==> src/rtl/ctrl_types_pkg.sv <==
// rtl/ctrl_types_pkg.sv - operation and controller state encodings
// Constants and enums only; no ports.
package ctrl_types_pkg;
  // Three bits so that encodings 4..7 exist and are treated as unknown.
  localparam int OP_WIDTH = 3;

  typedef enum logic [OP_WIDTH-1:0] {
    NOOP   = 3'd0,
    READ   = 3'd1,
    UPSERT = 3'd2,
    DELETE = 3'd3
  } operation_e;

  typedef enum logic [2:0] {
    IDLE     = 3'd0,
    SEARCH   = 3'd1,
    EXEC     = 3'd2,
    RESPOND  = 3'd3,
    WAIT_CLR = 3'd4
  } ctrl_state_e;
endpackage

==> src/rtl/if_types_pkg.sv <==
// rtl/if_types_pkg.sv - key/value field widths of the OBI cache interface
// Constants only; no ports.
package if_types_pkg;
  localparam int KEY_WIDTH   = 32;
  localparam int VALUE_WIDTH = 64;
endpackage

==> src/rtl/cache_entry_store.sv <==
// rtl/cache_entry_store.sv - flop-based key/value slot array with occupancy count
// Ports:
//   clk, rst            clock, asynchronous active-high reset (valid bits and count only)
//   i_rd_idx            combinational read address
//   o_rd_valid/key/value  slot contents at i_rd_idx
//   i_wr_en, i_wr_idx, i_wr_key, i_wr_value  write key/value and set valid
//   i_clr_en, i_clr_idx clear the valid bit of one slot (key/value untouched)
//   o_occupancy         number of valid slots
module cache_entry_store
  import if_types_pkg::*;
#(
  parameter int NUM_ENTRIES = 8,
  localparam int IDX_W = $clog2(NUM_ENTRIES),
  localparam int OCC_W = $clog2(NUM_ENTRIES + 1)
) (
  input  logic                   clk,
  input  logic                   rst,
  input  logic [IDX_W-1:0]       i_rd_idx,
  output logic                   o_rd_valid,
  output logic [KEY_WIDTH-1:0]   o_rd_key,
  output logic [VALUE_WIDTH-1:0] o_rd_value,
  input  logic                   i_wr_en,
  input  logic [IDX_W-1:0]       i_wr_idx,
  input  logic [KEY_WIDTH-1:0]   i_wr_key,
  input  logic [VALUE_WIDTH-1:0] i_wr_value,
  input  logic                   i_clr_en,
  input  logic [IDX_W-1:0]       i_clr_idx,
  output logic [OCC_W-1:0]       o_occupancy
);

  logic [NUM_ENTRIES-1:0] r_valid;
  logic [KEY_WIDTH-1:0]   r_key   [NUM_ENTRIES];
  logic [VALUE_WIDTH-1:0] r_value [NUM_ENTRIES];
  logic [OCC_W-1:0]       r_occ;

  assign o_rd_valid  = r_valid[i_rd_idx];
  assign o_rd_key    = r_key[i_rd_idx];
  assign o_rd_value  = r_value[i_rd_idx];
  assign o_occupancy = r_occ;

  // Occupancy tracks valid-bit transitions only: rewriting an already valid
  // slot (overwrite) or clearing an empty one leaves the count alone.
  always_ff @(posedge clk or posedge rst) begin
    if (rst) begin
      r_valid <= '0;
      r_occ   <= '0;
    end else if (i_wr_en) begin
      r_valid[i_wr_idx] <= 1'b1;
      if (!r_valid[i_wr_idx]) r_occ <= r_occ + OCC_W'(1);
    end else if (i_clr_en) begin
      r_valid[i_clr_idx] <= 1'b0;
      if (r_valid[i_clr_idx]) r_occ <= r_occ - OCC_W'(1);
    end
  end

  always_ff @(posedge clk) begin
    if (i_wr_en) begin
      r_key[i_wr_idx]   <= i_wr_key;
      r_value[i_wr_idx] <= i_wr_value;
    end
  end

endmodule

==> src/rtl/kv_cache_controller.sv <==
// rtl/kv_cache_controller.sv - linear-scan key/value controller (READ/UPSERT/DELETE)
// Ports:
//   clk, rst            clock, asynchronous active-high reset
//   operation_in        requested operation, NOOP = no request
//   key_in, value_in    request key and UPSERT data, sampled only in IDLE
//   ready_out           one-cycle result pulse (RESPOND)
//   op_succ_out         success flag, updated at the end of EXEC
//   value_out           READ data, updated at the end of EXEC
//   occupancy           number of valid entries
//   busy                high whenever the FSM is not in IDLE
module kv_cache_controller
  import ctrl_types_pkg::*;
  import if_types_pkg::*;
#(
  parameter int NUM_ENTRIES = 8
) (
  input  logic                               clk,
  input  logic                               rst,
  input  operation_e                         operation_in,
  input  logic [KEY_WIDTH-1:0]               key_in,
  input  logic [VALUE_WIDTH-1:0]             value_in,
  output logic                               ready_out,
  output logic                               op_succ_out,
  output logic [VALUE_WIDTH-1:0]             value_out,
  output logic [$clog2(NUM_ENTRIES+1)-1:0]   occupancy,
  output logic                               busy
);

  localparam int IDX_W = $clog2(NUM_ENTRIES);
  localparam logic [IDX_W-1:0] LAST_IDX = IDX_W'(NUM_ENTRIES - 1);

  ctrl_state_e            r_state, w_state_nxt;
  logic [IDX_W-1:0]       r_idx;
  operation_e             r_op;
  logic [KEY_WIDTH-1:0]   r_key;
  logic [VALUE_WIDTH-1:0] r_value;
  logic                   r_hit, r_free;
  logic [IDX_W-1:0]       r_hit_idx, r_free_idx;
  logic                   r_succ;
  logic [VALUE_WIDTH-1:0] r_value_out;

  logic [IDX_W-1:0]       w_rd_idx;
  logic                   w_rd_valid;
  logic [KEY_WIDTH-1:0]   w_rd_key;
  logic [VALUE_WIDTH-1:0] w_rd_value;
  logic                   w_wr_en, w_clr_en;
  logic [IDX_W-1:0]       w_wr_idx;
  logic                   w_exec_succ;
  logic [VALUE_WIDTH-1:0] w_exec_value;

  // The scan drives the read port from the counter; in EXEC it is pointed at
  // the recorded hit so READ can return the stored value.
  assign w_rd_idx = (r_state == EXEC) ? r_hit_idx : r_idx;

  cache_entry_store #(.NUM_ENTRIES(NUM_ENTRIES)) u_store (
    .clk         (clk),
    .rst         (rst),
    .i_rd_idx    (w_rd_idx),
    .o_rd_valid  (w_rd_valid),
    .o_rd_key    (w_rd_key),
    .o_rd_value  (w_rd_value),
    .i_wr_en     (w_wr_en),
    .i_wr_idx    (w_wr_idx),
    .i_wr_key    (r_key),
    .i_wr_value  (r_value),
    .i_clr_en    (w_clr_en),
    .i_clr_idx   (r_hit_idx),
    .o_occupancy (occupancy)
  );

  always_ff @(posedge clk or posedge rst) begin
    if (rst) r_state <= IDLE;
    else     r_state <= w_state_nxt;
  end

  always_comb begin
    w_state_nxt = r_state;
    ready_out   = 1'b0;
    busy        = (r_state != IDLE);
    case (r_state)
      IDLE:     if (operation_in != NOOP) w_state_nxt = SEARCH;
      SEARCH:   if (r_idx == LAST_IDX) w_state_nxt = EXEC;
      EXEC:     w_state_nxt = RESPOND;
      RESPOND: begin
        ready_out   = 1'b1;
        w_state_nxt = WAIT_CLR;
      end
      // Waiting for NOOP keeps a request held by upstream from re-executing.
      WAIT_CLR: if (operation_in == NOOP) w_state_nxt = IDLE;
      default:  w_state_nxt = IDLE;
    endcase
  end

  always_comb begin
    w_wr_en      = 1'b0;
    w_wr_idx     = r_hit_idx;
    w_clr_en     = 1'b0;
    w_exec_succ  = 1'b0;
    w_exec_value = '0;
    if (r_state == EXEC) begin
      case (r_op)
        READ: if (r_hit) begin
          w_exec_succ  = 1'b1;
          w_exec_value = w_rd_value;
        end
        UPSERT: if (r_hit) begin
          w_wr_en     = 1'b1;
          w_exec_succ = 1'b1;
        end else if (r_free) begin
          w_wr_en     = 1'b1;
          w_wr_idx    = r_free_idx;
          w_exec_succ = 1'b1;
        end
        DELETE: if (r_hit) begin
          w_clr_en    = 1'b1;
          w_exec_succ = 1'b1;
        end
        default: ;
      endcase
    end
  end

  always_ff @(posedge clk or posedge rst) begin
    if (rst) begin
      r_idx       <= '0;
      r_op        <= NOOP;
      r_key       <= '0;
      r_value     <= '0;
      r_hit       <= 1'b0;
      r_free      <= 1'b0;
      r_hit_idx   <= '0;
      r_free_idx  <= '0;
      r_succ      <= 1'b0;
      r_value_out <= '0;
    end else begin
      case (r_state)
        IDLE: if (operation_in != NOOP) begin
          r_op    <= operation_in;
          r_key   <= key_in;
          r_value <= value_in;
          r_hit   <= 1'b0;
          r_free  <= 1'b0;
          r_idx   <= '0;
        end
        SEARCH: begin
          if (w_rd_valid && (w_rd_key == r_key)) begin
            r_hit     <= 1'b1;
            r_hit_idx <= r_idx;
          end
          // First empty slot seen wins, giving the lowest free index.
          if (!w_rd_valid && !r_free) begin
            r_free     <= 1'b1;
            r_free_idx <= r_idx;
          end
          if (r_idx != LAST_IDX) r_idx <= r_idx + IDX_W'(1);
        end
        EXEC: begin
          r_succ      <= w_exec_succ;
          r_value_out <= w_exec_value;
        end
        default: ;
      endcase
    end
  end

  assign op_succ_out = r_succ;
  assign value_out   = r_value_out;

endmodule

==> config.mk <==
export PLATFORM = asap7
export DESIGN_NAME = kv_cache_controller
export DESIGN_NICKNAME = d
export VERILOG_FILES = /design/src/rtl/ctrl_types_pkg.sv /design/src/rtl/if_types_pkg.sv /design/src/rtl/cache_entry_store.sv /design/src/rtl/kv_cache_controller.sv
export SDC_FILE = /design/constraint.sdc
export NUM_CORES = 1
export LEC_CHECK = 0
export ABC_AREA = 1
export BUFFER_PORTS_ARGS = -buffer_cell BUFx2_ASAP7_75t_R
export CORE_MARGIN = 2
export CORE_UTILIZATION = 49
export CORNER = BC
export CTS_CLUSTER_SIZE = 24
export DETAILED_ROUTE_END_ITERATION = 6
export GPL_ROUTABILITY_DRIVEN = 1
export PLACE_DENSITY = 0.68
export SLEW_MARGIN = 20
export SYNTH_ARGS = -nofsm -noshare
export SYNTH_HDL_FRONTEND = slang
export SYNTH_HIERARCHICAL = 1
export SYNTH_MINIMUM_KEEP_SIZE = 0
export SYNTH_SLANG_ARGS = --single-unit
==> constraint.sdc <==
# times in ps, capacitances in fF
create_clock -name clk -period 605 [get_ports clk]
set_input_delay 30.25 -clock clk [delete_from_list [all_inputs] [get_ports clk]]
set_output_delay 30.25 -clock clk [all_outputs]
set_load 0.5 [all_outputs]
==> asap7_excerpts/config.mk <==
# Excerpt of asap7/config.mk
# A value set with ?= is a default, which the design's own settings replace.
export DONT_USE_CELLS          = *x1p*_ASAP7* *xp*_ASAP7*
export DONT_USE_CELLS          += SDF* ICG*
export IO_PLACER_H             ?= M4
export IO_PLACER_V             ?= M5
export PLACE_DENSITY ?= 0.60
export MIN_ROUTING_LAYER       ?= M2
export MIN_CLK_ROUTING_LAYER   ?= M4
export MAX_ROUTING_LAYER       ?= M7
==> asap7_excerpts/tech.lef <==
# Excerpt of asap7/lef/asap7_tech_1x_201209.lef
LAYER M1
  TYPE ROUTING ;
  DIRECTION VERTICAL ;
  PITCH 0.036 ;
  WIDTH 0.018 ;
END M1
LAYER M2
  TYPE ROUTING ;
  DIRECTION HORIZONTAL ;
  WIDTH 0.018 ;
  PITCH 0.045 0.036 ;
END M2
LAYER M3
  TYPE ROUTING ;
  DIRECTION VERTICAL ;
  PITCH 0.036 ;
  WIDTH 0.018 ;
END M3
LAYER M4
  TYPE ROUTING ;
  DIRECTION HORIZONTAL ;
  PITCH 0.048 ;
  WIDTH 0.024 ;
END M4
LAYER M5
  TYPE ROUTING ;
  DIRECTION VERTICAL ;
  PITCH 0.048 ;
  WIDTH 0.024 ;
END M5
LAYER M6
  TYPE ROUTING ;
  DIRECTION HORIZONTAL ;
  PITCH 0.064 ;
  WIDTH 0.032 ;
END M6
LAYER M7
  TYPE ROUTING ;
  DIRECTION VERTICAL ;
  PITCH 0.064 ;
  WIDTH 0.032 ;
  TYPE ROUTING ;
  DIRECTION VERTICAL ;
END M7
# Excerpt of asap7/lef/asap7sc7p5t_28_R_1x_220121a.lef
SITE asap7sc7p5t
  CLASS CORE ;
  SIZE 0.054 BY 0.270 ;
END asap7sc7p5t
==> asap7_excerpts/setRC.tcl <==
# Excerpt of asap7/setRC.tcl
# kohm/um and fF/um, for estimates until the routed wires are extracted.
set_layer_rc -layer M2 -resistance 4.62311E-02 -capacitance 1.84542E-01
set_layer_rc -layer M3 -resistance 3.63251E-02 -capacitance 1.53955E-01
set_layer_rc -layer M4 -resistance 2.03083E-02 -capacitance 1.89434E-01
set_layer_rc -layer M5 -resistance 1.93005E-02 -capacitance 1.71593E-01
set_layer_rc -layer M6 -resistance 1.18619E-02 -capacitance 1.76146E-01
set_layer_rc -layer M7 -resistance 1.25311E-02 -capacitance 1.47030E-01
set_wire_rc -signal -resistance 3.23151E-02 -capacitance 1.73323E-01
set_wire_rc -clock -resistance 5.13971E-02 -capacitance 1.44549E-01
==> asap7_excerpts/cells.lib <==
/* An excerpt, not the whole library; the values are those that the flow read. It holds, for a
   selection of cell families, the type with the most total area after synthesis (run 1). Some cells
   of the worst setup path after synthesis (run 1) are included. Delay tables are given for some
   arcs of that path, cut to the rows and columns near its slews and loads. Where several tables fit
   an arc's edges, the slowest sets its delay; tables that set no delay on this path are left out.
   Further tables are examples, with their first few index points only. All files have the units and
   conditions of the first. Other cells, attributes and tables are omitted. */
/* asap7/lib/NLDM/asap7sc7p5t_AO_RVT_FF_nldm_211120.lib.gz */
library (asap7sc7p5t_AO_RVT_FF_nldm_211120) {
  delay_model : table_lookup;
  capacitive_load_unit (1,ff);
  leakage_power_unit : "1pW";
  time_unit : "1ps";
  voltage_unit : "1V";
  nom_temperature : 0;
  nom_voltage : 0.77;
  operating_conditions (PVT_0P77V_0C) {
    process : 1;
    temperature : 0;
    voltage : 0.77;
  }
  lu_table_template (delay_template_7x7_x1) {
    variable_1 : input_net_transition;
    variable_2 : total_output_net_capacitance;
  }
  power_lut_template (power_template_7x7_x1) {
    variable_1 : input_transition_time;
    variable_2 : total_output_net_capacitance;
  }
  cell (AO21x1_ASAP7_75t_R) {
    area : 0.08748;
    leakage_power () {
      value : 82.0151;
    }
    pin (Y) {
      direction : output;
      function : "(A1 * A2) + (B)";
      timing () {
        related_pin : "B";
        timing_sense : positive_unate;
        timing_type : combinational;
        when : "(!A1 * A2)";
        cell_fall (delay_template_7x7_x1) {
          index_1 ("5, 10");
          index_2 ("0.72, 1.44, 2.88");
          values ( \
            "14.9859, 17.1689, 20.9613", \
            "16.1007, 18.2854, 22.0666" \
          );
        }
      }
      internal_power () {
        related_pin : "B";
        when : "(!A1 * !A2)";
        rise_power (power_template_7x7_x1) {
          index_1 ("5, 10");
          index_2 ("0.72, 1.44, 2.88");
          values ( \
            "0.124563, 0.130423, 0.135505", \
            "0.118582, 0.123404, 0.128664" \
          );
        }
      }
    }
    pin (A1) {
      direction : input;
      capacitance : 0.620008;
      rise_capacitance : 0.620008;
      fall_capacitance : 0.611597;
    }
    pin (A2) {
      direction : input;
      capacitance : 0.634173;
      rise_capacitance : 0.634173;
      fall_capacitance : 0.634001;
    }
    pin (B) {
      direction : input;
      capacitance : 0.634463;
      rise_capacitance : 0.626818;
      fall_capacitance : 0.634463;
    }
  }
}
/* asap7/lib/NLDM/asap7sc7p5t_INVBUF_RVT_FF_nldm_220122.lib.gz */
library (asap7sc7p5t_INVBUF_RVT_FF_nldm_211120) {
  lu_table_template (delay_template_7x7_x1) {
    variable_1 : input_net_transition;
    variable_2 : total_output_net_capacitance;
  }
  cell (BUFx2_ASAP7_75t_R) {
    area : 0.0729;
    pin (Y) {
      direction : output;
      function : "A";
      timing () {
        related_pin : "A";
        timing_sense : positive_unate;
        timing_type : combinational;
        cell_fall (delay_template_7x7_x1) {
          index_1 ("10, 20");
          index_2 ("2.88, 5.76, 11.52");
          values ( \
            "17.2451, 21.0313, 27.9712", \
            "20.3794, 24.1683, 31.066" \
          );
        }
      }
    }
    pin (A) {
      direction : input;
      capacitance : 0.577042;
      rise_capacitance : 0.577042;
      fall_capacitance : 0.576706;
    }
  }
  cell (INVx2_ASAP7_75t_R) {
    area : 0.05832;
    pin (Y) {
      direction : output;
      function : "!A";
      timing () {
        related_pin : "A";
        timing_sense : negative_unate;
        timing_type : combinational;
        cell_rise (delay_template_7x7_x1) {
          index_1 ("10, 20, 40");
          index_2 ("1.44, 2.88, 5.76, 11.52");
          values ( \
            "6.27745, 8.52927, 12.3304, 19.9639", \
            "8.25895, 11.2629, 15.8389, 23.4689", \
            "10.978, 14.9511, 21.1601, 30.3434" \
          );
        }
      }
    }
    pin (A) {
      direction : input;
      capacitance : 1.32045;
      rise_capacitance : 1.31949;
      fall_capacitance : 1.32045;
    }
  }
}
/* asap7/lib/NLDM/asap7sc7p5t_OA_RVT_FF_nldm_211120.lib.gz */
library (asap7sc7p5t_OA_RVT_FF_nldm_211120) {
  cell (OA21x2_ASAP7_75t_R) {
    area : 0.10206;
    leakage_power () {
      value : 118.393;
    }
    pin (Y) {
      direction : output;
      function : "(A1 * B) + (A2 * B)";
    }
    pin (A1) {
      direction : input;
      capacitance : 0.618357;
      rise_capacitance : 0.61012;
      fall_capacitance : 0.618357;
    }
    pin (A2) {
      direction : input;
      capacitance : 0.64849;
      rise_capacitance : 0.64849;
      fall_capacitance : 0.648421;
    }
    pin (B) {
      direction : input;
      capacitance : 0.636321;
      rise_capacitance : 0.636321;
      fall_capacitance : 0.629252;
    }
  }
}
/* asap7/lib/NLDM/asap7sc7p5t_SIMPLE_RVT_FF_nldm_211120.lib.gz */
library (asap7sc7p5t_SIMPLE_RVT_FF_nldm_250407) {
  lu_table_template (delay_template_7x7) {
    variable_1 : input_net_transition;
    variable_2 : total_output_net_capacitance;
  }
  cell (NAND2x1_ASAP7_75t_R) {
    area : 0.08748;
    cell_leakage_power : 73.0228;
    leakage_power () {
      value : 73.0228;
    }
    pin (Y) {
      direction : output;
      function : "(!A) + (!B)";
    }
    pin (A) {
      direction : input;
      capacitance : 1.07898;
      rise_capacitance : 1.07898;
      fall_capacitance : 1.04531;
    }
    pin (B) {
      direction : input;
      capacitance : 1.08055;
      rise_capacitance : 1.07894;
      fall_capacitance : 1.08055;
    }
  }
  cell (NOR2x1_ASAP7_75t_R) {
    area : 0.08748;
    cell_leakage_power : 45.8729;
    leakage_power () {
      value : 45.8729;
    }
    pin (Y) {
      direction : output;
      function : "(!A * !B)";
      timing () {
        related_pin : "B";
        timing_sense : negative_unate;
        timing_type : combinational;
        cell_fall (delay_template_7x7) {
          index_1 ("5, 10, 20");
          index_2 ("0.72, 1.44");
          values ( \
            "5.76459, 7.58798", \
            "7.09374, 9.07232", \
            "8.81029, 11.4265" \
          );
        }
      }
    }
    pin (A) {
      direction : input;
      capacitance : 1.08944;
      rise_capacitance : 1.05275;
      fall_capacitance : 1.08944;
    }
    pin (B) {
      direction : input;
      capacitance : 1.10419;
      rise_capacitance : 1.10419;
      fall_capacitance : 1.10223;
    }
  }
}
/* asap7/lib/NLDM/asap7sc7p5t_SEQ_RVT_FF_nldm_220123.lib */
library (asap7sc7p5t_SEQ_RVT_FF_nldm_220123) {
  power_lut_template (passive_power_template_7x1) {
    variable_1 : input_transition_time;
  }
  cell (DFFHQNx1_ASAP7_75t_R) {
    area : 0.2916;
    leakage_power () {
      value : 150.698;
    }
    pin (QN) {
      direction : output;
      function : "IQN";
    }
    pin (CLK) {
      direction : input;
      capacitance : 0.52201;
      rise_capacitance : 0.517449;
      fall_capacitance : 0.52201;
      internal_power () {
        when : "(!D * !QN)";
        fall_power (passive_power_template_7x1) {
          index_1 ("5, 10");
          values ( \
            "0.729938, 0.724046" \
          );
        }
      }
    }
    pin (D) {
      direction : input;
      capacitance : 0.62135;
      rise_capacitance : 0.62135;
      fall_capacitance : 0.619256;
    }
    ff (IQN,IQNN) {
      clocked_on : "CLK";
      next_state : "!D";
    }
  }
}
-- Use of the excerpt's cells after synthesis (run 1)
- instances and area (library cell ; number ; area (sq um)):
    DFFHQNx1 ; 768 ; 223.949
    AO21x1 ; 910 ; 79.607
    OA21x2 ; 776 ; 79.199
    NAND2x1 ; 738 ; 64.560
    NOR2x1 ; 257 ; 22.482
    BUFx2 ; 230 ; 16.767
    INVx2 ; 5 ; 0.292
    other types (31) ; 1007 ; 148.439
    total ; 4691 ; 635.294

-- Cell delays on the worst setup path before layout (run 1)
OpenSTA, ideal clock, no wires.
- path kind: reg2reg
- launch clock arrival: 0.0 ps
- arcs (library cell ; timing arc ; transitions ; input slew (ps) ; load capacitance (fF) ; arc delay (ps)):
    DFFASRHQNx1 ; CLK->QN ; rise->fall ; 0.0 ; 5.14 ; 52.8
    INVx2 ; A->Y ; fall->rise ; 37.5 ; 3.20 ; 15.2
    AND3x1 ; A->Y ; rise->rise ; 18.4 ; 3.06 ; 27.0
    INVx1 ; A->Y ; rise->fall ; 23.0 ; 2.88 ; 15.0
    BUFx2 ; A->Y ; fall->fall ; 18.9 ; 4.97 ; 22.8
    AO21x1 ; A2->Y ; fall->fall ; 15.6 ; 2.01 ; 20.0
    BUFx3 ; A->Y ; fall->fall ; 13.4 ; 5.77 ; 19.2
    BUFx2 ; A->Y ; fall->fall ; 12.9 ; 5.77 ; 21.9
    BUFx2 ; A->Y ; fall->fall ; 17.3 ; 6.34 ; 24.0
    AO21x1 ; A2->Y ; fall->fall ; 18.8 ; 0.63 ; 16.9
    AO21x1 ; B->Y ; fall->fall ; 7.0 ; 0.63 ; 15.2
    AO21x1 ; A2->Y ; fall->fall ; 7.0 ; 1.38 ; 16.1
    OAI21x1 ; B->Y ; fall->rise ; 10.4 ; 2.76 ; 9.2
    AND2x2 ; B->Y ; rise->rise ; 27.2 ; 2.21 ; 21.3
    NOR2x1 ; B->Y ; rise->fall ; 11.2 ; 1.05 ; 8.2
    NAND2x1 ; A->Y ; fall->rise ; 12.4 ; 1.74 ; 13.0
    INVx1 ; A->Y ; rise->fall ; 16.4 ; 1.08 ; 8.1
    NAND2x1 ; B->Y ; fall->rise ; 9.6 ; 1.10 ; 8.8
    NOR2x1 ; B->Y ; rise->fall ; 13.6 ; 1.05 ; 8.7
    NAND2x1 ; A->Y ; fall->rise ; 11.6 ; 4.31 ; 19.7
    NOR3x1 ; A->Y ; rise->fall ; 31.0 ; 1.10 ; 12.9
    NOR2x1 ; B->Y ; fall->rise ; 19.1 ; 0.62 ; 8.6
- arrival time: 384.6 ps
- required time: 589.9 ps
- slack: 205.3 ps

==> impl_metrics.toml, run 1 <==
[floorplanning]
die_span_x_um = 40.0
floorplan.io_pins = 172
floorplan.rows = 132
initial_utilization_pct = 49.6
die_h_um = 40.0
placeableCoreArea_mm2 = 0.00128
area_enclosed_by_the_die_boundary_mm2 = 0.00160

[pwr]
ir_drop_uv = 7160
power_per_cell_area_mw_per_mm2 = 13700
total_leakage_power_nw = 430
power_consumption_mw = 9.55

[clock_network]
worstSkewPairLatency_ps = 82
clock_tree_from_tritoncts = "built"
clkSlewWorstSetupHoldPaths_ps = 17
clock_path_buffers = 3
ctsHoldBuffers = 438
cts.htree.levels = 2
cts_root_buf = "BUFx8_ASAP7_75t_R"
cts_made_buffers = 50
cts_resized = 0
clock_sinks = 958
post-cts-setup-buffer-count = 0

[critical_path]
timing_worst_setup_path_type = "register to register"
crit_required_ps = 683
timing.critical_path.from_type = "register"
crit_fanout = 126
arrival_ps = 592
end_kind = "register"

[sta]
hold_slack_final_ps = 7.55
period_minus_slack_ps = 514
relSlewSlack_pct = 15.4
transition_time_at_the_pin_with_the_least_slew_margin_ps = 271
rsz0062_at_grt = "false"
timing_max_transition_violations_final = 0
fin_worst_skew_ps = 9.62
final-setup-viol-count = 0
max_clock_freq_ghz = 1.95
hold_viol = 0
post-route-period-util_pct = 84.9
finalSetupTns_ps = 0

[yosys]
synth-async-reset-ratio_pct = 19.8
synth_top_cells_by_area = "DFFHQNx1_ASAP7_75t_R, AO21x1_ASAP7_75t_R, OA21x2_ASAP7_75t_R, DFFASRHQNx1_ASAP7_75t_R, NAND2x1_ASAP7_75t_R"
synth_area_per_cell_um2 = 0.135
netlist_top_cells_count = "AO21x1_ASAP7_75t_R, OA21x2_ASAP7_75t_R, DFFHQNx1_ASAP7_75t_R, NAND2x1_ASAP7_75t_R, NOR2x1_ASAP7_75t_R"
synth-main-ff-cell = "DFFHQNx1_ASAP7_75t_R"
synth.yosys.warnings = 33
post-synth-top-area-cell = "DFFHQNx1_ASAP7_75t_R"
synth_most_common_cell = "AO21x1_ASAP7_75t_R"
synth.distinct_cells = 38
seq_area_frac_synth_pct = 46.6
yosys_register_bits = 958
post_synth_inst_count = 4691
post_synth_top_area_share_pct = 35.3
post_synthesis_instance_area_um2 = 635

[cells_and_area]
final_net_count = 5346
finalNonFillerCells = 5615
layout.area.seq_um2 = 296
finish.utilization_pct = 54.5
fillers = 6541
multi_input_comb_area_um2 = 298
syn_to_final_growth_pct = 9.78
fraction_of_final_layout_cells_sized_beyond_drive_strength_1_pct = 33.9
count_of_antenna_diodes_in_the_layout = 0

[route]
drt-pass1-iter-count = 4
drt_wl_total_mm = 13.7
route.detailed.wl_per_inst_um = 2.43
via_to_cell_ratio = 7.61
drc = 0
drt_iter0_drc = 1021
vias = 42700
final_antenna_net_count = 0

[place]
hpwl_mm = 7.77
numPlacedInstances = 5083
buffers_on_ports = 171
gpl.final_weighted_congestion = 0.553

[global_route]
globalRoute.totalOverflow = 0
vias_in_the_first_global_route = 38200
grt_max_degree = 150
grt_pass1_wl_mm = 20.9
globalRouteTotalUtil_pct = 9.90

[outcome]
outcome = "completed"

[flow_run]
max_cap_violations = 0

[min_path]
hold_class = "primary input to register"
## cells by family after synthesis
family / count (synthesis) / share of synthesized area, %
xor gates and xnor gates: 27 / 0.682
DFF: 958 / 46.6
and+or+nand+nor: 1161 / 16.3
adders and majority gates: 1 / 0.0321
AOI/OAI and AO/OA: 1957 / 29.9
other: 2 / 0.0138
buffers and inverters: 585 / 6.48
## path summary, 6_finish.rpt
check	startpoint	to	slack, ps	cells after the start
setup / recovery	r_state[1]	r_hit_idx[0]	91	18
hold / removal	value_in[10]	r_value[10]	8	6
setup reg to reg	r_state[1]	r_hit_idx[0]	91	18
hold reg to reg	u_store/o_occupancy[0]	u_store/o_occupancy[0]	43	2
max in group asynchronous	rst	r_key[23]	488	7
min in group asynchronous	rst	value_out[4]	19	6
## final cells by class
| class | count | area share [%] |
|---|---|---|
| multi-input combinational | 3146 | 42.8 |
| sequential | 958 | 42.4 |
| timing repair buffer | 677 | 7.53 |
| clock buffer | 78 | 3.07 |
| inverter | 221 | 1.43 |
| tap | 331 | 1.38 |
| tie | 190 | 1.19 |
| clock inverter | 14 | 0.192 |
## critical path, cell delays in order, from the launching register on
cell and delay [ps]:
DFFASRHQNx1_ASAP7_75t_R 59, INVx2_ASAP7_75t_R 17, AND3x1_ASAP7_75t_R 29, INVx1_ASAP7_75t_R 53, AO21x2_ASAP7_75t_R 48, BUFx6f_ASAP7_75t_R 31, AO21x1_ASAP7_75t_R 37, AO21x1_ASAP7_75t_R 17
AO21x1_ASAP7_75t_R 17, OAI21x1_ASAP7_75t_R 10, NAND2x1_ASAP7_75t_R 18, NAND2x1_ASAP7_75t_R 13, NOR2x1_ASAP7_75t_R 10, NAND2x1_ASAP7_75t_R 10, NOR2x1_ASAP7_75t_R 11, NAND2x1_ASAP7_75t_R 22
INVx1_ASAP7_75t_R 21, AOI21x1_ASAP7_75t_R 12, NOR2x1_ASAP7_75t_R 11
## state kept, by name (all words and copies together) (netlist names)
| signal | flops |
|---|---|
| u_store/r_value | 512 |
| u_store/r_key | 256 |
| r_value | 64 |
| value_out | 64 |
| r_key | 32 |
| u_store/r_valid | 8 |
| u_store/o_occupancy | 4 |
| r_free_idx | 3 |
| r_hit_idx | 3 |
| r_idx | 3 |
| r_op | 3 |
| r_state | 3 |
| op_succ_out | 1 |
| r_free | 1 |
| r_hit | 1 |
## per-layer routing
metal	wire length [um]	track usage (%)	part of all wire (%)
M3	6530	19.9	48
M2	5820	25.3	43
M5	205	1.13	1.5
M4	1100	1.80	8.0
M6	0	0	0
M7	0	0	0
## placed cells by master, fill, tap and decap left out, types with 9 or more instances in the layout
cell	Yosys	final
AO32x1_ASAP7_75t_R	64	64
XNOR2x2_ASAP7_75t_R	15	15
NOR2x1_ASAP7_75t_R	257	257
BUFx16f_ASAP7_75t_R	0	49
BUFx2_ASAP7_75t_R	230	615
BUFx3_ASAP7_75t_R	101	32
AND2x2_ASAP7_75t_R	110	110
AND3x1_ASAP7_75t_R	14	14
OAI21x1_ASAP7_75t_R	109	109
NAND2x1_ASAP7_75t_R	738	737
OA21x2_ASAP7_75t_R	776	776
NAND3x1_ASAP7_75t_R	13	13
INVx3_ASAP7_75t_R	0	9
INVx1_ASAP7_75t_R	215	213
DFFHQNx1_ASAP7_75t_R	768	768
XOR2x2_ASAP7_75t_R	12	12
AO21x2_ASAP7_75t_R	76	79
DFFASRHQNx1_ASAP7_75t_R	190	190
BUFx6f_ASAP7_75t_R	5	34
AO21x1_ASAP7_75t_R	910	907
TIEHIx1_ASAP7_75t_R	2	190
## where the power goes
part | leakage (nW) | switching, mW | internal, mW | total (mW)
sequential | 118 | 0.275 | 2.80 | 3.07
combinational | 290 | 2.35 | 2.25 | 4.60
clock | 22.1 | 0.859 | 1.01 | 1.87
## metrics by stage
step	setup WS, ps	instance area, um^2
finish	91.1	697
global route	82.9	697
CTS	112	697
detailed placement	112	642
global placement	132	642
floorplan	205	644
(Power assumes the default switching activity.)
==> inputs of run 2 (changes only) <==
ABC_AREA = 0   (was 1)
PLACE_DENSITY = 0.7   (was 0.68)
clock period = 430 ps   (was 605 ps; I/O delays follow)
==> run 2 against run 1 <==
Clock skew is 0.30 ps higher. Global-route usage rose by 0.34 points. Die area increased by 0.55%. Combinational power up 58%. Final area rose by 1.5%. Area after synthesis is 0.61% higher. Routed wire length grew 3.9%. Non-clock buffer count grew 94. Critical endpoint is now r_hit_idx[1]. Largest power group unchanged. Utilization grew 0.26 points.
==> impl_metrics.toml, run 2 <==
[cells_and_area]
finish.instance_area_um2 = 708
reg_top3 = "u_store/r_value: 512 flops, u_store/r_key: 256 flops"
mostFrequentLayoutCell = "AO21x1_ASAP7_75t_R"
registers.top_by_ff_count = "u_store/r_value"
syn_to_final_growth_pct = 10.8
largest_register_ff_count = 512
final_cell_mix = "AO21x1_ASAP7_75t_R, DFFHQNx1_ASAP7_75t_R, BUFx2_ASAP7_75t_R"
final_net_count = 5711
fraction_of_final_layout_cells_sized_beyond_drive_strength_1_pct = 31.5
count_of_antenna_diodes_in_the_layout = 0
finalNonFillerCells = 5983
fillers = 6533

[floorplanning]
area_enclosed_by_the_die_boundary_mm2 = 0.00161
die_span_x_um = 40.1
die_h_um = 40.1
floorplan.io_pins = 172
initial_utilization_pct = 49.4
floorplan.rows = 133
placeableCoreArea_mm2 = 0.00129

[clock_network]
clock_tree_from_tritoncts = "built"
cts_root_buf = "BUFx8_ASAP7_75t_R"
clock_path_buffers = 3
cts.htree.levels = 2
clkSlewWorstSetupHoldPaths_ps = 20
post-cts-setup-buffer-count = 0
cts_made_buffers = 49
clock_sinks = 958
worstSkewPairLatency_ps = 82

[critical_path]
critPathBufInv = 1
cpMostUsedCell = "OA21x2_ASAP7_75t_R"
arrival_ps = 492
end_kind = "register"
crit_fanout = 48
crit_required_ps = 492
timing_worst_setup_path_type = "register to register"
cp_slowest_cell = "DFFASRHQNx1_ASAP7_75t_R"
timing.critical_path.from_type = "register"
critical-path-max-stage-delay_ps = 60
timing.critical_path.max_delay_family = "simple AND/OR/NAND/NOR gates"
cp_cell_sequence = "NAND2x2, NOR2x1, OA21x2, BUFx24, OA211x2, OR3x1, OA21x2, XNOR2x2, OR4x1, NOR3x1, AND5x1, OA21x2"

[global_route]
globalRouteTotalUtil_pct = 10.2
grt_max_degree = 111
grt_pass1_wl_mm = 21.6
vias_in_the_first_global_route = 39300
globalRoute.totalOverflow = 0

[min_path]
hold_class = "primary input to register"

[sta]
rsz0062_at_grt = "false"
final-setup-viol-count = 0
relSlewSlack_pct = 15.9
finalSetupTns_ps = 0
transition_time_at_the_pin_with_the_least_slew_margin_ps = 269
hold_viol = 0
timing_max_transition_violations_final = 0
fin_worst_skew_ps = 9.92
period_minus_slack_ps = 430
max_clock_freq_ghz = 2.33
post-route-period-util_pct = 100

[yosys]
post_synth_top_area_share_pct = 35.0
main_combinational_cell_family_by_area_after_synthesis = "compound AO/OA/AOI/OAI gates"
synthSimpleGateAreaFrac_pct = 18.7
area_share_of_xor_xnor_cells_in_the_synthesized_design_pct = 0.534
synth_compound_area_share_pct = 25.5
synth_top_cells_by_area = "DFFHQNx1_ASAP7_75t_R, AO21x1_ASAP7_75t_R, DFFASRHQNx1_ASAP7_75t_R, NOR2x1_ASAP7_75t_R, OA211x2_ASAP7_75t_R"
yosys_register_bits = 958
synth-adder-area-share_pct = 0.0319
synth-main-ff-cell = "DFFHQNx1_ASAP7_75t_R"
post_synthesis_instance_area_um2 = 639
netlist_top_cells_count = "AO21x1_ASAP7_75t_R, DFFHQNx1_ASAP7_75t_R, INVx1_ASAP7_75t_R, NOR2x1_ASAP7_75t_R, NAND2x1_ASAP7_75t_R"
synth_most_common_cell = "AO21x1_ASAP7_75t_R"
synth_area_per_cell_um2 = 0.128
post-synth-top-area-cell = "DFFHQNx1_ASAP7_75t_R"
synth-async-reset-ratio_pct = 19.8
seq_area_frac_synth_pct = 46.3
synth.distinct_cells = 41
synth.yosys.warnings = 33
post_synth_inst_count = 4975

[route]
via_to_cell_ratio = 7.39
route.detailed.wl_per_inst_um = 2.37
final_antenna_net_count = 0
vias = 44200
drt-pass1-iter-count = 4
drc = 0
drt_wl_total_mm = 14.2
drt_iter0_drc = 1258

[place]
post_dp_cell_area_um2 = 651
hpwl_mm = 8.27
numPlacedInstances = 5394
gpl.final_weighted_congestion = 0.558
buffers_on_ports = 171

[flow_run]
max_cap_violations = 0

[pwr]
power_per_cell_area_mw_per_mm2 = 19900
total_leakage_power_nw = 440
power_consumption_mw = 14.1
ir_drop_uv = 11300

[outcome]
outcome = "completed"
[run 2: cell types whose count changed in the layout (fill, tap and decap cells not counted), sizes merged, moves of 13 or more]
| cell | previous run | this run |
|---|---|---|
| OA21 | 776 | 212 |
| NAND2 | 744 | 311 |
| INV | 234 | 605 |
| NOR2 | 258 | 587 |
| OA211 | 1 | 301 |
| AND2 | 113 | 299 |
| OR3 | 0 | 108 |
| OAI21 | 109 | 2 |
| BUF | 755 | 852 |
| AO21 | 986 | 1068 |
| AO22 | 1 | 73 |
| AO32 | 64 | 0 |
| NAND3 | 13 | 0 |
[run 2: cells by family after synthesis]
group,Yosys count
fa+ha+maj,1
flops,958
other cells,2
xor+xnor,21
buf+inv,970
compound gates,1672
simple gates,1351
[run 2: power breakdown]
group	total, mW	internal, mW	leakage, nW	switching [mW]
logic	7.27	3.65	290	3.62
registers	4.37	4.06	130	0.308
clock network	2.48	1.30	20.0	1.18
total	14.1	9.01	440	5.11
[run 2: worst register-to-register path, stage delays in order (launching register included)]
cell and delay [ps]:
DFFASRHQNx1_ASAP7_75t_R 60, NAND2x2_ASAP7_75t_R 22, NOR2x1_ASAP7_75t_R 20, OA21x2_ASAP7_75t_R 40, BUFx24_ASAP7_75t_R 32, OA211x2_ASAP7_75t_R 79, OR3x1_ASAP7_75t_R 21, OA21x2_ASAP7_75t_R 13
XNOR2x2_ASAP7_75t_R 19, OR4x1_ASAP7_75t_R 32, NOR3x1_ASAP7_75t_R 15, AND5x1_ASAP7_75t_R 36, OA21x2_ASAP7_75t_R 20
[run 2: layout make-up]
class	count	area, um^2	area share [%]
flip-flops and latches	958	296	41.8
multi-input cells	3045	287	40.5
repair buffers	771	60.7	8.58
inverters	594	26.1	3.69
clock buffers	81	19.9	2.82
well taps	333	9.71	1.37
tie cells	190	8.31	1.17
clock inverters	11	0.860	0.121
[run 2: per-stage QoR]
stage	util, %	hold WS [ps]	setup WS (ps)
2_1_floorplan	-	22.6	61.4
3_3_place_gp	50.3	37.9	27.9
3_5_place_dp	50.3	38.0	26.2
4_1_cts	54.8	0.511	15.3
5_1_grt	54.8	2.72	2.70
6_report	54.8	9.79	0.181
[run 2: final timing paths]
check / start / to / slack, ps / cells after the start
hold reg to reg: u_store/o_occupancy[0] / u_store/o_occupancy[0] / 45 / 1
setup / recovery: r_state[0] / r_hit_idx[1] / 0.2 / 12
setup reg to reg: r_state[0] / r_hit_idx[1] / 0.2 / 12
max in group asynchronous: rst / value_out[56] / 283 / 7
min in group asynchronous: rst / u_store/r_valid[0] / 16 / 7
hold / removal: value_in[34] / r_value[34] / 10 / 7
[run 2: what timing repair did]
action	in CTS	in global routing
gates resized for setup	0	0
hold buffers	497	0
endpoints found under the hold margin	167	0
[run 2: metal layers]
metal / global-route usage, % / routed length [um]
M2: 24.9 / 5610
M3: 21.6 / 7010
M4: 1.62 / 1280
M5: 1.46 / 295
M6: 0 / 0
M7: 0 / 0
==> inputs of run 3 (changes only) <==
CORE_MARGIN = 0.5   (was 2)
==> run 3 against run 2 <==
Die area shrank 14%. Total power grew 0.30%. Sequential power is essentially flat. Combinational power grew 0.7%. Final cell count is essentially flat. Clock-buffer cell count shrank 1. Largest power group unchanged. Highest routed layer is now M6. Via count grew 1.6%. Critical endpoint is now r_hit. Setup slack lost 5.3 ps. Flip-flop and latch count is the same. The run now ends with setup timing unresolved. Utilization is essentially flat. Global-route usage grew 1.9 points. Clock power is essentially flat.
==> impl_metrics.toml, run 3 (synthesis results as in run 2) <==
[min_path]
worstHoldEndpoint = "r_value[36]"
hold_class = "primary input to register"
min-delay-start = "value_in[36]"
holdPathStages = 6

[critical_path]
end_kind = "register"
ff_to_ff_end = "r_hit"
crit_required_ps = 492
crit_fanout = 99
reg2regPathDepth = 13
worstReg2RegStart = "r_state[2]"
timing_worst_setup_path_type = "register to register"
worst-r2r-setup-slack_ps = -5
arrival_ps = 497
timing.critical_path.from_type = "register"

[route]
drc = 0
m4_length_mm = 1.35
vias = 44900
via_to_cell_ratio = 7.51
drt_wl_total_mm = 14.3
drt-pass1-iter-count = 6
maxUsedRoutingLayer = "M6"
final_antenna_net_count = 0
detail_route.wirelength.m2_mm = 5.87
drt_iter0_drc = 1177
route.detailed.wl_per_inst_um = 2.39
dr_wl_m3_mm = 6.86

[sta]
final_critical_path_setup_slack_ps = -5.11
relSlewSlack_pct = 18.1
transition_time_at_the_pin_with_the_least_slew_margin_ps = 262
timing_max_transition_violations_final = 0
period_minus_slack_ps = 435
max_clock_freq_ghz = 2.30
final-setup-viol-count = 4
fin_worst_skew_ps = 9.90
post-route-period-util_pct = 101
hold_viol = 0

[floorplanning]
die_span_x_um = 37.1
area_enclosed_by_the_die_boundary_mm2 = 0.00138
die_h_um = 37.1
floorplan.io_pins = 172
placeableCoreArea_mm2 = 0.00130
floorplan.rows = 133
initial_utilization_pct = 49.3

[cells_and_area]
layout.area.seq_um2 = 296
reg_top3 = "u_store/r_value: 512 flops, u_store/r_key: 256 flops"
mostFrequentLayoutCell = "AO21x1_ASAP7_75t_R"
syn_to_final_growth_pct = 10.9
fraction_of_final_layout_cells_sized_beyond_drive_strength_1_pct = 31.6
largest_register_ff_count = 512
finish.instance_area_um2 = 709
final_cell_mix = "AO21x1_ASAP7_75t_R, DFFHQNx1_ASAP7_75t_R, BUFx2_ASAP7_75t_R"
multi_input_comb_area_um2 = 287
fillers = 6436
count_of_antenna_diodes_in_the_layout = 0
registers.top_by_ff_count = "u_store/r_value"
final_net_count = 5710

[clock_network]
clock_sinks = 958
worstSkewPairLatency_ps = 83
cts.htree.levels = 2
clock_tree_from_tritoncts = "built"
clkSlewWorstSetupHoldPaths_ps = 17
clock_path_buffers = 3
cts_made_buffers = 49
cts_root_buf = "BUFx8_ASAP7_75t_R"

[place]
gpl.final_weighted_congestion = 0.545
hpwl_mm = 8.35
buffers_on_ports = 171
post_dp_cell_area_um2 = 651

[global_route]
globalRouteTotalUtil_pct = 12.1
globalRoute.totalOverflow = 0
grt_max_degree = 109
vias_in_the_first_global_route = 39300
grt_pass1_wl_mm = 21.6

[pwr]
power_per_cell_area_mw_per_mm2 = 20000
total_leakage_power_nw = 441
power_consumption_mw = 14.2
ir_drop_uv = 10000

[outcome]
outcome = "complete, but fails checks"
violations = "setup timing"

[flow_run]
max_cap_violations = 0
## run 3: cell count changes in the layout (fill, tap and decap cells not counted), sizes merged
| cell | previous run | this run |
|---|---|---|
| BUF | 852 | 850 |
| CKINVDC | 0 | 1 |
| INV | 605 | 604 |
## run 3: metrics by stage
step	utilization, %	setup TNS (ps)	hold slack, ps	worst slack, ps	std cells
finish	54.7	-14.2	6.22	-5.11	5981
CTS	54.6	0	0.190	11.7	5973
detailed placement	50.3	0	37.9	14.8	5390
global placement	50.3	0	37.8	18.3	5390
floorplan	-	0	22.6	61.4	5163
global route	54.7	-2.98	0.453	-1.06	5981
## run 3: layer usage
| metal | vias up | GRT usage, % |
|---|---|---|
| M5 | 2 | 1.59 |
| M7 | - | 0 |
| M6 | 0 | 0 |
| M3 | 2588 | 24.6 |
| M2 | 24800 | 31.3 |
| M1 | 17300 | - |
| M4 | 226 | 1.50 |
## run 3: critical path: stages, from the launching register on
cell and delay, ps:
DFFASRHQNx1_ASAP7_75t_R 60, NAND2x2_ASAP7_75t_R 23, NOR2x2_ASAP7_75t_R 14, OA21x2_ASAP7_75t_R 25, BUFx24_ASAP7_75t_R 23, NAND2x2_ASAP7_75t_R 33, OA211x2_ASAP7_75t_R 22, OR3x1_ASAP7_75t_R 13
OA21x2_ASAP7_75t_R 16, XNOR2x2_ASAP7_75t_R 25, OR4x1_ASAP7_75t_R 35, NOR3x1_ASAP7_75t_R 11, AND5x1_ASAP7_75t_R 33, AO21x1_ASAP7_75t_R 15
## run 3: what timing repair did
action	in CTS	in global routing
endpoints found under the hold margin	160	0
setup endpoints to repair	0	4
resized for setup	0	8
hold buffers	492	0
setup buffers	0	8
## run 3: worst max-delay path by stage
stage,startpoint,endpoint,cells past startpoint
floorplan,r_state[0],r_hit_idx[2],15
global placement,r_state[2],r_hit_idx[1],12
detailed placement,r_state[2],r_hit_idx[0],12
CTS,r_state[2],r_hit,12
global route,r_state[2],r_hit_idx[1],14
finish,r_state[2],r_hit,13
## run 3: power breakdown
| part | leakage, nW | switching [mW] | internal, mW |
|---|---|---|---|
| logic | 291 | 3.64 | 3.68 |
| registers | 130 | 0.307 | 4.06 |
| clock network | 19.8 | 1.20 | 1.28 |
| total | 441 | 5.14 | 9.02 |
## run 3: area by class of cell
cell class	count	area share, %
clock buffers	80	2.76
clock inverters	11	0.169
inverters	594	3.69
multi-input cells	3045	40.5
flip-flops and latches	958	41.8
well taps	333	1.37
tie cells	190	1.17
repair buffers	770	8.60
